`src/rtl/sdfa_setup_loader.sv`:
```
// Setup table for sdfa_master: loaded by the host through a write port and
// streamed out one entry per cycle on each rising edge of setup_request.
module sdfa_setup_loader #(
  parameter int unsigned BLOCK_NUM      = 8,
  parameter int unsigned ADDR_WIDTH     = 3,
  parameter int unsigned BLOCK_ID_WIDTH = 33
) (
  input  logic                      clk,
  input  logic                      rst,
  input  logic                      cfg_wr_en,
  input  logic [ADDR_WIDTH-1:0]     cfg_wr_idx,
  input  logic [1:0]                cfg_wr_sel,
  input  logic [BLOCK_ID_WIDTH-1:0] cfg_wr_data,
  input  logic                      cfg_commit,
  output logic                      cfg_armed,
  input  logic                      setup_request,
  output logic                      setup_valid,
  output logic [BLOCK_ID_WIDTH-1:0] BLOCK_ID_INPUT,
  output logic [ADDR_WIDTH-1:0]     BLOCK_NUM_PER_LAYER_INPUT,
  output logic [BLOCK_NUM-1:0]      READ_BLOCK_INPUT,
  output logic                      setup_done,
  output logic                      setup_err
);

  localparam logic [ADDR_WIDTH-1:0] LAST_IDX = ADDR_WIDTH'(BLOCK_NUM - 1);

  typedef enum logic [1:0] {
    IDLE   = 2'd0,
    ARMED  = 2'd1,
    STREAM = 2'd2
  } state_t;

  state_t                    state;
  logic [BLOCK_ID_WIDTH-1:0] id_tab  [BLOCK_NUM];
  logic [ADDR_WIDTH-1:0]     num_tab [BLOCK_NUM];
  logic [BLOCK_NUM-1:0]      rd_tab  [BLOCK_NUM];

  logic                      req_q;
  logic [ADDR_WIDTH-1:0]     idx;
  logic [ADDR_WIDTH-1:0]     idx_nxt_c;
  logic                      req_edge_c;
  logic                      wr_acc_c;
  logic                      start_c;
  logic [BLOCK_ID_WIDTH-1:0] id0_c;
  logic [ADDR_WIDTH-1:0]     num0_c;
  logic [BLOCK_NUM-1:0]      rd0_c;

  assign req_edge_c = setup_request & ~req_q;
  assign wr_acc_c   = cfg_wr_en && (state != STREAM) && (cfg_wr_sel != 2'd3);
  assign start_c    = req_edge_c && (state != STREAM) &&
                      (cfg_commit || ((state == ARMED) && !wr_acc_c));
  assign idx_nxt_c  = idx + ADDR_WIDTH'(1);

  // Entry 0 with a same-cycle write forwarded, so write+commit+request streams the new value
  always_comb begin
    id0_c  = id_tab[0];
    num0_c = num_tab[0];
    rd0_c  = rd_tab[0];
    if (wr_acc_c && (cfg_wr_idx == '0)) begin
      case (cfg_wr_sel)
        2'd0:    id0_c  = cfg_wr_data;
        2'd1:    num0_c = cfg_wr_data[ADDR_WIDTH-1:0];
        2'd2:    rd0_c  = cfg_wr_data[BLOCK_NUM-1:0];
        default: ;
      endcase
    end
  end

  // Table storage; frozen while streaming
  always_ff @(posedge clk or posedge rst) begin
    if (rst) begin
      for (int i = 0; i < BLOCK_NUM; i++) begin
        id_tab[i]  <= '0;
        num_tab[i] <= '0;
        rd_tab[i]  <= '0;
      end
    end else if (wr_acc_c) begin
      case (cfg_wr_sel)
        2'd0:    id_tab[cfg_wr_idx]  <= cfg_wr_data;
        2'd1:    num_tab[cfg_wr_idx] <= cfg_wr_data[ADDR_WIDTH-1:0];
        2'd2:    rd_tab[cfg_wr_idx]  <= cfg_wr_data[BLOCK_NUM-1:0];
        default: ;
      endcase
    end
  end

  always_ff @(posedge clk or posedge rst) begin
    if (rst) begin
      state                     <= IDLE;
      req_q                     <= 1'b0;
      idx                       <= '0;
      cfg_armed                 <= 1'b0;
      setup_valid               <= 1'b0;
      BLOCK_ID_INPUT            <= '0;
      BLOCK_NUM_PER_LAYER_INPUT <= '0;
      READ_BLOCK_INPUT          <= '0;
      setup_done                <= 1'b0;
      setup_err                 <= 1'b0;
    end else begin
      req_q      <= setup_request;
      setup_done <= 1'b0;
      setup_err  <= 1'b0;
      case (state)
        STREAM: begin
          if (idx == LAST_IDX) begin
            state                     <= ARMED;
            idx                       <= '0;
            cfg_armed                 <= 1'b1;
            setup_valid               <= 1'b0;
            BLOCK_ID_INPUT            <= '0;
            BLOCK_NUM_PER_LAYER_INPUT <= '0;
            READ_BLOCK_INPUT          <= '0;
            setup_done                <= 1'b1;
          end else begin
            idx                       <= idx_nxt_c;
            BLOCK_ID_INPUT            <= id_tab[idx_nxt_c];
            BLOCK_NUM_PER_LAYER_INPUT <= num_tab[idx_nxt_c];
            READ_BLOCK_INPUT          <= rd_tab[idx_nxt_c];
          end
        end
        default: begin
          if (start_c) begin
            state                     <= STREAM;
            idx                       <= '0;
            cfg_armed                 <= 1'b0;
            setup_valid               <= 1'b1;
            BLOCK_ID_INPUT            <= id0_c;
            BLOCK_NUM_PER_LAYER_INPUT <= num0_c;
            READ_BLOCK_INPUT          <= rd0_c;
          end else begin
            if (req_edge_c) setup_err <= 1'b1;
            if (cfg_commit) begin
              state     <= ARMED;
              cfg_armed <= 1'b1;
            end else if (wr_acc_c) begin
              state     <= IDLE;
              cfg_armed <= 1'b0;
            end
          end
        end
      endcase
    end
  end

endmodule

```
`config.mk`:
```
export PLATFORM = asap7
export DESIGN_NAME = sdfa_setup_loader
export DESIGN_NICKNAME = d
export VERILOG_FILES = /design/src/rtl/sdfa_setup_loader.sv
export SDC_FILE = /design/constraint.sdc
export NUM_CORES = 1
export LEC_CHECK = 0
export ABC_AREA = 1
export BUFFER_PORTS_ARGS = -buffer_cell BUFx2_ASAP7_75t_R
export CORE_ASPECT_RATIO = 1.2
export CORE_UTILIZATION = 28
export CORNER = BC
export CTS_BUF_LIST = BUFx8_ASAP7_75t_R
export CTS_CLUSTER_DIAMETER = 50
export DETAILED_ROUTE_END_ITERATION = 7
export PLACE_DENSITY = 0.53
export RECOVER_POWER = 50
export SYNTH_ARGS = -nofsm -noshare
export SYNTH_HDL_FRONTEND = slang
export SYNTH_SLANG_ARGS = --single-unit
```
`constraint.sdc`:
```
# times in ps, capacitances in fF
create_clock -name clk -period 890 [get_ports clk]
set_input_delay 178 -clock clk [delete_from_list [all_inputs] [get_ports clk]]
set_output_delay 178 -clock clk [all_outputs]
set_load 1 [all_outputs]
```
=== Word-level counts from Yosys, hierarchy flattened ===
Index checks and enable logic that the tools add are counted.

* Register bits after elaboration: 406
* Logic and storage cells: 122

* Equal/unequal tests: 8
* Reductions and logical operators: 18
* Bitwise logic cells: 4
* $lt $le $gt $ge: 3
* Mux-type cells: 54
* $add $sub $neg: 1

{| class="wikitable"
|+ Operators by type and width
! cell !! count
|-
| $bwmux W264 || 1
|-
| $mux W33 || 8
|-
| $bmux W33 S3 || 1
|-
| $demux W33 S3 || 1
|-
| $bwmux W64 || 1
|-
| $mux W8 || 8
|-
| $mux W3 || 11
|-
| $bmux W8 S3 || 1
|-
| $bwmux W24 || 1
|-
| $demux W8 S3 || 1
|-
| $mux W1 || 13
|-
| $mux W2 || 5
|-
| $reduce_and A2 Y1 || 5
|-
| $bmux W3 S3 || 1
|-
| $demux W3 S3 || 1
|-
| $ge A4 B4 Y1 const B || 2
|-
| $not A3 Y4 || 2
|-
| $logic_and A1 B1 Y1 || 7
|-
| $ne A2 B2 Y1 const B || 3
|-
| $eq A2 B1 Y1 const B || 2
|-
| $eq A2 B2 Y1 const B || 2
|-
| $lt A4 B1 Y1 const B || 1
|-
| $reduce_bool A4 Y1 || 1
|-
| $add A3 B1 Y3 const B || 1
|-
| 8 further kinds || 8
|}

=== Logic depth before layout (Yosys ltp) ===
Gate-level depths: netlist of the first run.

* Depth in word-level cells: 9
* Depth in mapped cells: 10

=== Least setup slack after synthesis of the first run ===
No wires, ideal clock.

* Path type: input port to flip-flop
* Start: input port cfg_wr_en
* End: register id_tab[6] in the netlist's numbering
* Slack: 535.8 ps
* Stages on the path: 10
* Buffers on the path: 3
* Arrival: 339.5 ps
* Required time: 875.3 ps
* Library setup time: 14.7 ps
* Path through: INVx1 AOI21x1 NAND2x2 NOR2x2 BUFx6f NAND2x2 BUFx6f BUFx12f NAND2x1 OA21x2

* Longest elaborated chain between the ends: 3

{| class="wikitable"
|+ RTL lines
! what !! RTL line !! RTL
|-
| from (decl) || 10 || <nowiki>input logic cfg_wr_en,</nowiki>
|-
| $logic_and A1 B1 Y1 (2 in a row) || 49 || <nowiki>assign wr_acc_c = cfg_wr_en && (state != STREAM) && (cfg_wr_sel != 2'd3);</nowiki>
|-
| $reduce_and A2 Y1 (no line) || - ||
|-
| to (signal, indexed assignment) || 79 || <nowiki>2'd0: id_tab[cfg_wr_idx] <= cfg_wr_data;</nowiki>
|-
| to (decl) || 34 || <nowiki>logic [BLOCK_ID_WIDTH-1:0] id_tab [BLOCK_NUM];</nowiki>
|}

Every way passes these cells.
A chain may end at the register's enable or synchronous reset.

==> metrics.cfg, run 1 <==
[placement]
gp_congestion = 0.5528
dp_hpwl_um = 5243
port_buffers = 90

[clock_tree]
insertion_delay_ps = 68
cts_root_buf = BUFx8
postCtsSetupBuffers = 0
clock-sinks = 405
ctsResizeCount = 0
htreeDepth = 2
cts_buffers = 47
cts_hold_buf = 0
path_clk_slew_ps = 11
tritoncts = done
clockBufferDepth = 3

[flow_run]
drv_cap = 2

[setup_path]
crit_fanout = 76
path_class = input port to async pin
endpoint_kind = async pin
worst_setup_path_start_kind = input port
critPathRequiredTime_ps = 977
arrival_ps = 646

[layout]
utilization_pct = 31.31
seq_area_um2 = 153.5
multiInputGateArea_um2 = 141.1
n_antenna_cell = 0
mostFrequentLayoutCells = DFFASRHQNx1 (405), TIEHIx1 (405), NAND2x1 (278), INVx1 (228), OA21x2 (227)
drive_gt1_share_pct = 20.07
areaGrowthSynthToFinish_pct = 11.22
fin_nets = 2602
fill_cells = 5209

[route]
ant_nets = 0
drtIter0Drc = 447
vias = 21268
wl_um = 8155
drt-pass1-iter-count = 4
wl_per_cell_um = 2.781
vias_per_cell = 7.254
drc = 0

[timing]
fmax_mhz = 1790
drv_slew = 172
min_period_over_period_pct = 62.78
finClkSkew_ps = 5.112
period_minus_slack_ps = 558.8
setup_viol = 0
tightest_slew_ps = 514.2
slew_headroom_pct = -60.70
setup_tns_ps = 0
hold_viol = 0
rsz0062_at_grt = false

[grt]
grt.busiest_layer = M2
m2_usage_pct = 19.36
grt_util_m4_pct = 1.460
grt_max_degree = 113
grt_overflow_total = 0
grt_pass1_vias = 18596
grtUsagem3_pct = 14.71
grt_usage_pct = 7.550
grt_pass1_wl_um = 11930

[synthesis]
yosys.cell_types.count = 27
yosysSeqAreaShare_pct = 48.51
syn_area_um2 = 316.5
ys_ff_latch = 405
ys_warn_count = 1
synthCells = 2136
synth-main-ff-cell = DFFASRHQNx1
ys_async_sr_fraction_pct = 100.0
avgSynthCellArea_um2 = 0.1482

[floorplanning]
die-area_um2 = 1269
die_h_um = 38.83
die_x_um = 32.69
rows = 136
start_util_pct = 28.15
io_pins = 91
core_area_um2 = 1124

[worst_hold_path]
hold_class = flip-flop to flip-flop

[power_and_ir_drop]
vdd_drop_max_v = 0.002309
power_frac_seq_pct = 37.3
swShare_pct = 38.18
pwr-share-clk_pct = 21.9
cellInternalPower_mw = 1.574
p_per_area_nw_per_um2 = 7233
switching_power_mw = 0.9720
p_comb_share_pct = 40.8
cellLeakagePower_nw = 167.8

[outcome]
status = finished, violations left
violations = max-capacitance violations, max-slew violations

synthesized netlist by cell type, types with 27 or more instances:
cell type    instances  area, µm²
OR2x2               44      3.849
AOI22x1             75      10.94
OAI21x1             59      6.882
NOR2x1             172      15.05
AO21x1             159      13.91
NOR3x1              49      7.859
BUFx2               97      7.071
INVx1              213      9.317
AND2x2              46      4.024
BUFx3               27      2.362
NAND2x1            282      24.67
OA21x2             227      23.17
DFFASRHQNx1        405      153.5
AOI21x1            223      26.01
power by group through the flow:
| stage | Sequential [mW] | Clock, mW | Combinational, mW |
|---|---|---|---|
| 6_report | 0.949 | 0.559 | 1.04 |
| 2_1_floorplan | 0.950 | 0 | 0.859 |
| 5_1_grt | 0.958 | 0.590 | 1.09 |
| 3_5_place_dp | 0.960 | 0 | 1.04 |
| 4_1_cts | 0.947 | 0.567 | 1.04 |
| 3_3_place_gp | 0.960 | 0 | 1.03 |
sequential cells by signal, indices dropped and copies added (netlist names), 2 cells and up:
signal and count:
BLOCK_NUM_PER_LAYER_INPUT 3, READ_BLOCK_INPUT 8, id_tab 264, rd_tab 64, BLOCK_ID_INPUT 33, idx 3
num_tab 24, state 2
final cells by class:
type	instances	area share, %
Clock buffer	60	2.982
Clock inverter	21	0.2692
Inverter	214	2.680
Multi-Input combinational cell	1369	40.09
Sequential cell	405	43.62
Tap cell	341	2.825
Tie cell	405	5.033
Timing Repair Buffer	117	2.506
final timing paths:
path	startpoint	to	slack (ps)	cells after the start
hold / removal	setup_valid	setup_valid	39	1
min in group asynchronous	rst	BLOCK_ID_INPUT[13]	218	2
setup / recovery	rst	id_tab[15]	331	4
setup reg to reg	idx[0]	BLOCK_ID_INPUT[14]	413	8
max in group clk	idx[0]	BLOCK_ID_INPUT[14]	413	8
hold reg to reg	setup_valid	setup_valid	39	1
layer usage:
layer  share of wire [%]  routed length [µm]  up-vias
M7                     0                   0        -
M6                     0                   0        0
M5                   2.4                 199        0
M4                   7.8                 636      123
M3                    48                3905     1054
M2                    42                3413    12684
M1                     -                   -     7407
per-stage QoR:
step / std cells / hold slack [ps] / instance area, µm² / setup WS (ps) / power [mW]
floorplan: 2540 / 37.15 / 334.2 / 326.4 / 1.809
global placement: 2850 / 39.28 / 340.9 / 397.6 / 1.992
detailed placement: 2850 / 39.10 / 340.9 / 396.9 / 1.999
CTS: 2931 / 39.38 / 352.3 / 426.1 / 2.556
global route: 2932 / 40.21 / 352.0 / 304.2 / 2.638
finish: 2932 / 38.74 / 352.0 / 331.2 / 2.546
critical path, cell delays in order:
cell	delay [ps]
BUFx2	11
INVx1	170
BUFx2	98
BUFx2	101
kinds of logic after synthesis:
logic type | synth area share, %
simple gates | 18.81
buf+inv | 7.030
flops | 48.51
compound gates | 25.64
other cells | 0.01382
No activity file was read; power rests on OpenSTA's default activity.
==> inputs of run 2 (changes only) <==
clock period = 510 ps   (was 890 ps; I/O delays follow)
==> run 2 against run 1 <==
  * The flow now finishes without violations
  * Clock power grew 72%
  * Total power grew 74%
  * Flip-flop and latch count is the same
  * Critical endpoint is now id_tab[93]
  * Wire length is essentially flat
  * Critical path depth is the same
  * Setup slack lost 250 ps
  * Core utilization grew 0.29 points
  * Non-clock buffer count grew 29
  * Clock skew shrank 0.20 ps
==> metrics.cfg, run 2 (synthesized netlist as in run 1, its figures left out) <==
[clock_tree]
cts_hold_buf = 0  ; unchanged
clockBufferDepth = 3  ; unchanged
path_clk_slew_ps = 12  ; was 11 ps
postCtsSetupBuffers = 0  ; unchanged
clock-sinks = 405  ; unchanged
cts_buffers = 46  ; was 47
htreeDepth = 2  ; unchanged
ctsResizeCount = 0  ; unchanged
insertion_delay_ps = 68  ; about the same
cts_root_buf = BUFx8  ; unchanged
tritoncts = done  ; unchanged

[layout]
largest_register = id_tab  ; unchanged
fin_nets = 2630  ; was 2602
largestRegisters = id_tab (264), rd_tab (64), BLOCK_ID_INPUT (33)  ; unchanged
instances_no_fill = 2958  ; was 2932
largest_reg_flops = 264  ; unchanged
fill_cells = 5251  ; was 5209
drive_gt1_share_pct = 20.94  ; was 20.07%
utilization_pct = 31.60  ; was 31.31%
multiInputGateArea_um2 = 141.2  ; was 141.1 µm²
n_antenna_cell = 0  ; unchanged
seq_area_um2 = 153.5  ; unchanged
areaGrowthSynthToFinish_pct = 12.24  ; was 11.22%
mostFrequentLayoutCells = DFFASRHQNx1 (405), TIEHIx1 (405), NAND2x1 (278), INVx1 (227), OA21x2 (227)  ; was DFFASRHQNx1 (405), TIEHIx1 (405), NAND2x1 (278), INVx1 (228), OA21x2 (227)

[grt]
grt_usage_pct = 7.614  ; was 7.550%
grt_pass1_wl_um = 12030  ; was 11930 µm
grt_pass1_vias = 19073  ; was 18596
grt_overflow_total = 0  ; unchanged
grt_max_degree = 108  ; was 113

[timing]
min_period_over_period_pct = 83.14
tightest_slew_ps = 302.5  ; was 514.2 ps
fmax_mhz = 2358
setup_tns_ps = 0  ; unchanged
drv_slew = 0  ; was 172
slew_headroom_pct = 5.456  ; was -60.70%
finClkSkew_ps = 4.915  ; was 5.112 ps
hold_viol = 0  ; unchanged
setup_viol = 0  ; unchanged
period_minus_slack_ps = 424.0
rsz0062_at_grt = false  ; unchanged

[floorplanning]
core_area_um2 = 1124  ; unchanged
rows = 136  ; unchanged
die-area_um2 = 1269  ; unchanged
die_h_um = 38.83  ; unchanged
die_x_um = 32.69  ; unchanged
start_util_pct = 28.15  ; unchanged
io_pins = 91  ; unchanged

[power_and_ir_drop]
vdd_drop_max_v = 0.007215  ; was 0.002309 V
cellLeakagePower_nw = 172.9  ; was 167.8 nW
finalPower_mw = 4.429  ; was 2.546 mW
p_per_area_nw_per_um2 = 12470  ; was 7233 nW/µm²

[setup_path]
worst_setup_path_start_kind = input port  ; unchanged
arrival_ps = 510  ; was 646 ps
crit_fanout = 72  ; was 76
endpoint_kind = async pin  ; unchanged
critPathRequiredTime_ps = 596  ; was 977 ps
path_class = input port to async pin  ; unchanged

[placement]
gp_congestion = 0.5663  ; was 0.5528
dp_cells = 2879  ; was 2850
port_buffers = 90  ; unchanged
dp_hpwl_um = 5335  ; was 5243 µm

[worst_hold_path]
hold_class = input port to flip-flop  ; was flip-flop to flip-flop

[route]
drtIter0Drc = 379  ; was 447
drc = 0  ; unchanged
vias = 21304  ; was 21268
vias_per_cell = 7.202  ; was 7.254
drt-pass1-iter-count = 4  ; unchanged
wl_per_cell_um = 2.756  ; was 2.781 µm
ant_nets = 0  ; unchanged
wl_um = 8151  ; was 8155 µm

[outcome]
status = finished, final reports clean  ; was finished, violations left

[flow_run]
drv_cap = 0  ; was 2

-- run 2: changes by cell type in the layout (fill, tap and decap cells not counted), sizes merged --
| cell | change |
|---|---|
| INV | -3 |
| BUF | +28 |
| CKINVDC | +1 |
-- run 2: per-stage QoR --
step                      instance area [µm²]  setup slack, ps  hold slack, ps
after floorplan                         334.2            22.35           37.15
after global placement                  344.2            105.1           40.16
after detailed placement                344.2            104.5           40.64
after CTS                               355.7            149.0           28.48
after global routing                    355.2            73.14           29.72
final                                   355.2            85.97           35.63
-- run 2: layer usage --
layer / vias to the layer above / GRT usage (%) / share of wire [%] / routed length, µm
M2: 12587 / 18.94 / 41 / 3352
M5: 0 / 1.589 / 2.7 / 223
M7: - / 0 / 0 / 0
M3: 1093 / 15.12 / 48 / 3900
M4: 163 / 1.613 / 8.3 / 674
M1: 7461 / - / - / -
M6: 0 / 0 / 0 / 0
-- run 2: worst max-delay path, stage by stage --
cell   delay [ps]
BUFx2          11
INVx1          81
BUFx2          95
BUFx2         110
-- run 2: final cells by class --
type / instances / share of cell area, %
clock buffer: 59 / 2.906
tap: 341 / 2.799
multi-input combinational: 1369 / 39.74
tie: 405 / 4.987
clock inverter: 19 / 0.3119
timing repair buffer: 146 / 3.382
sequential: 405 / 43.22
inverter: 214 / 2.655
-- run 2: power by group --
| part | internal [mW] | total [mW] | switching, mW |
|---|---|---|---|
| registers | 1.46 | 1.65 | 0.192 |
| clock network | 0.529 | 0.963 | 0.434 |
| logic | 0.740 | 1.81 | 1.07 |
| total | 2.73 | 4.43 | 1.70 |
-- run 2: worst paths after layout --
path                          startpoint                  to  slack, ps  depth (start not counted)
setup / recovery                     rst          id_tab[93]         86                          4
hold / removal             setup_request               req_q         36                          1
setup reg to reg                state[1]  BLOCK_ID_INPUT[17]        112                          8
hold reg to reg              setup_valid         setup_valid         40                          1
max in group clk                state[1]  BLOCK_ID_INPUT[17]        112                          8
min in group asynchronous            rst  BLOCK_ID_INPUT[16]         87                          2
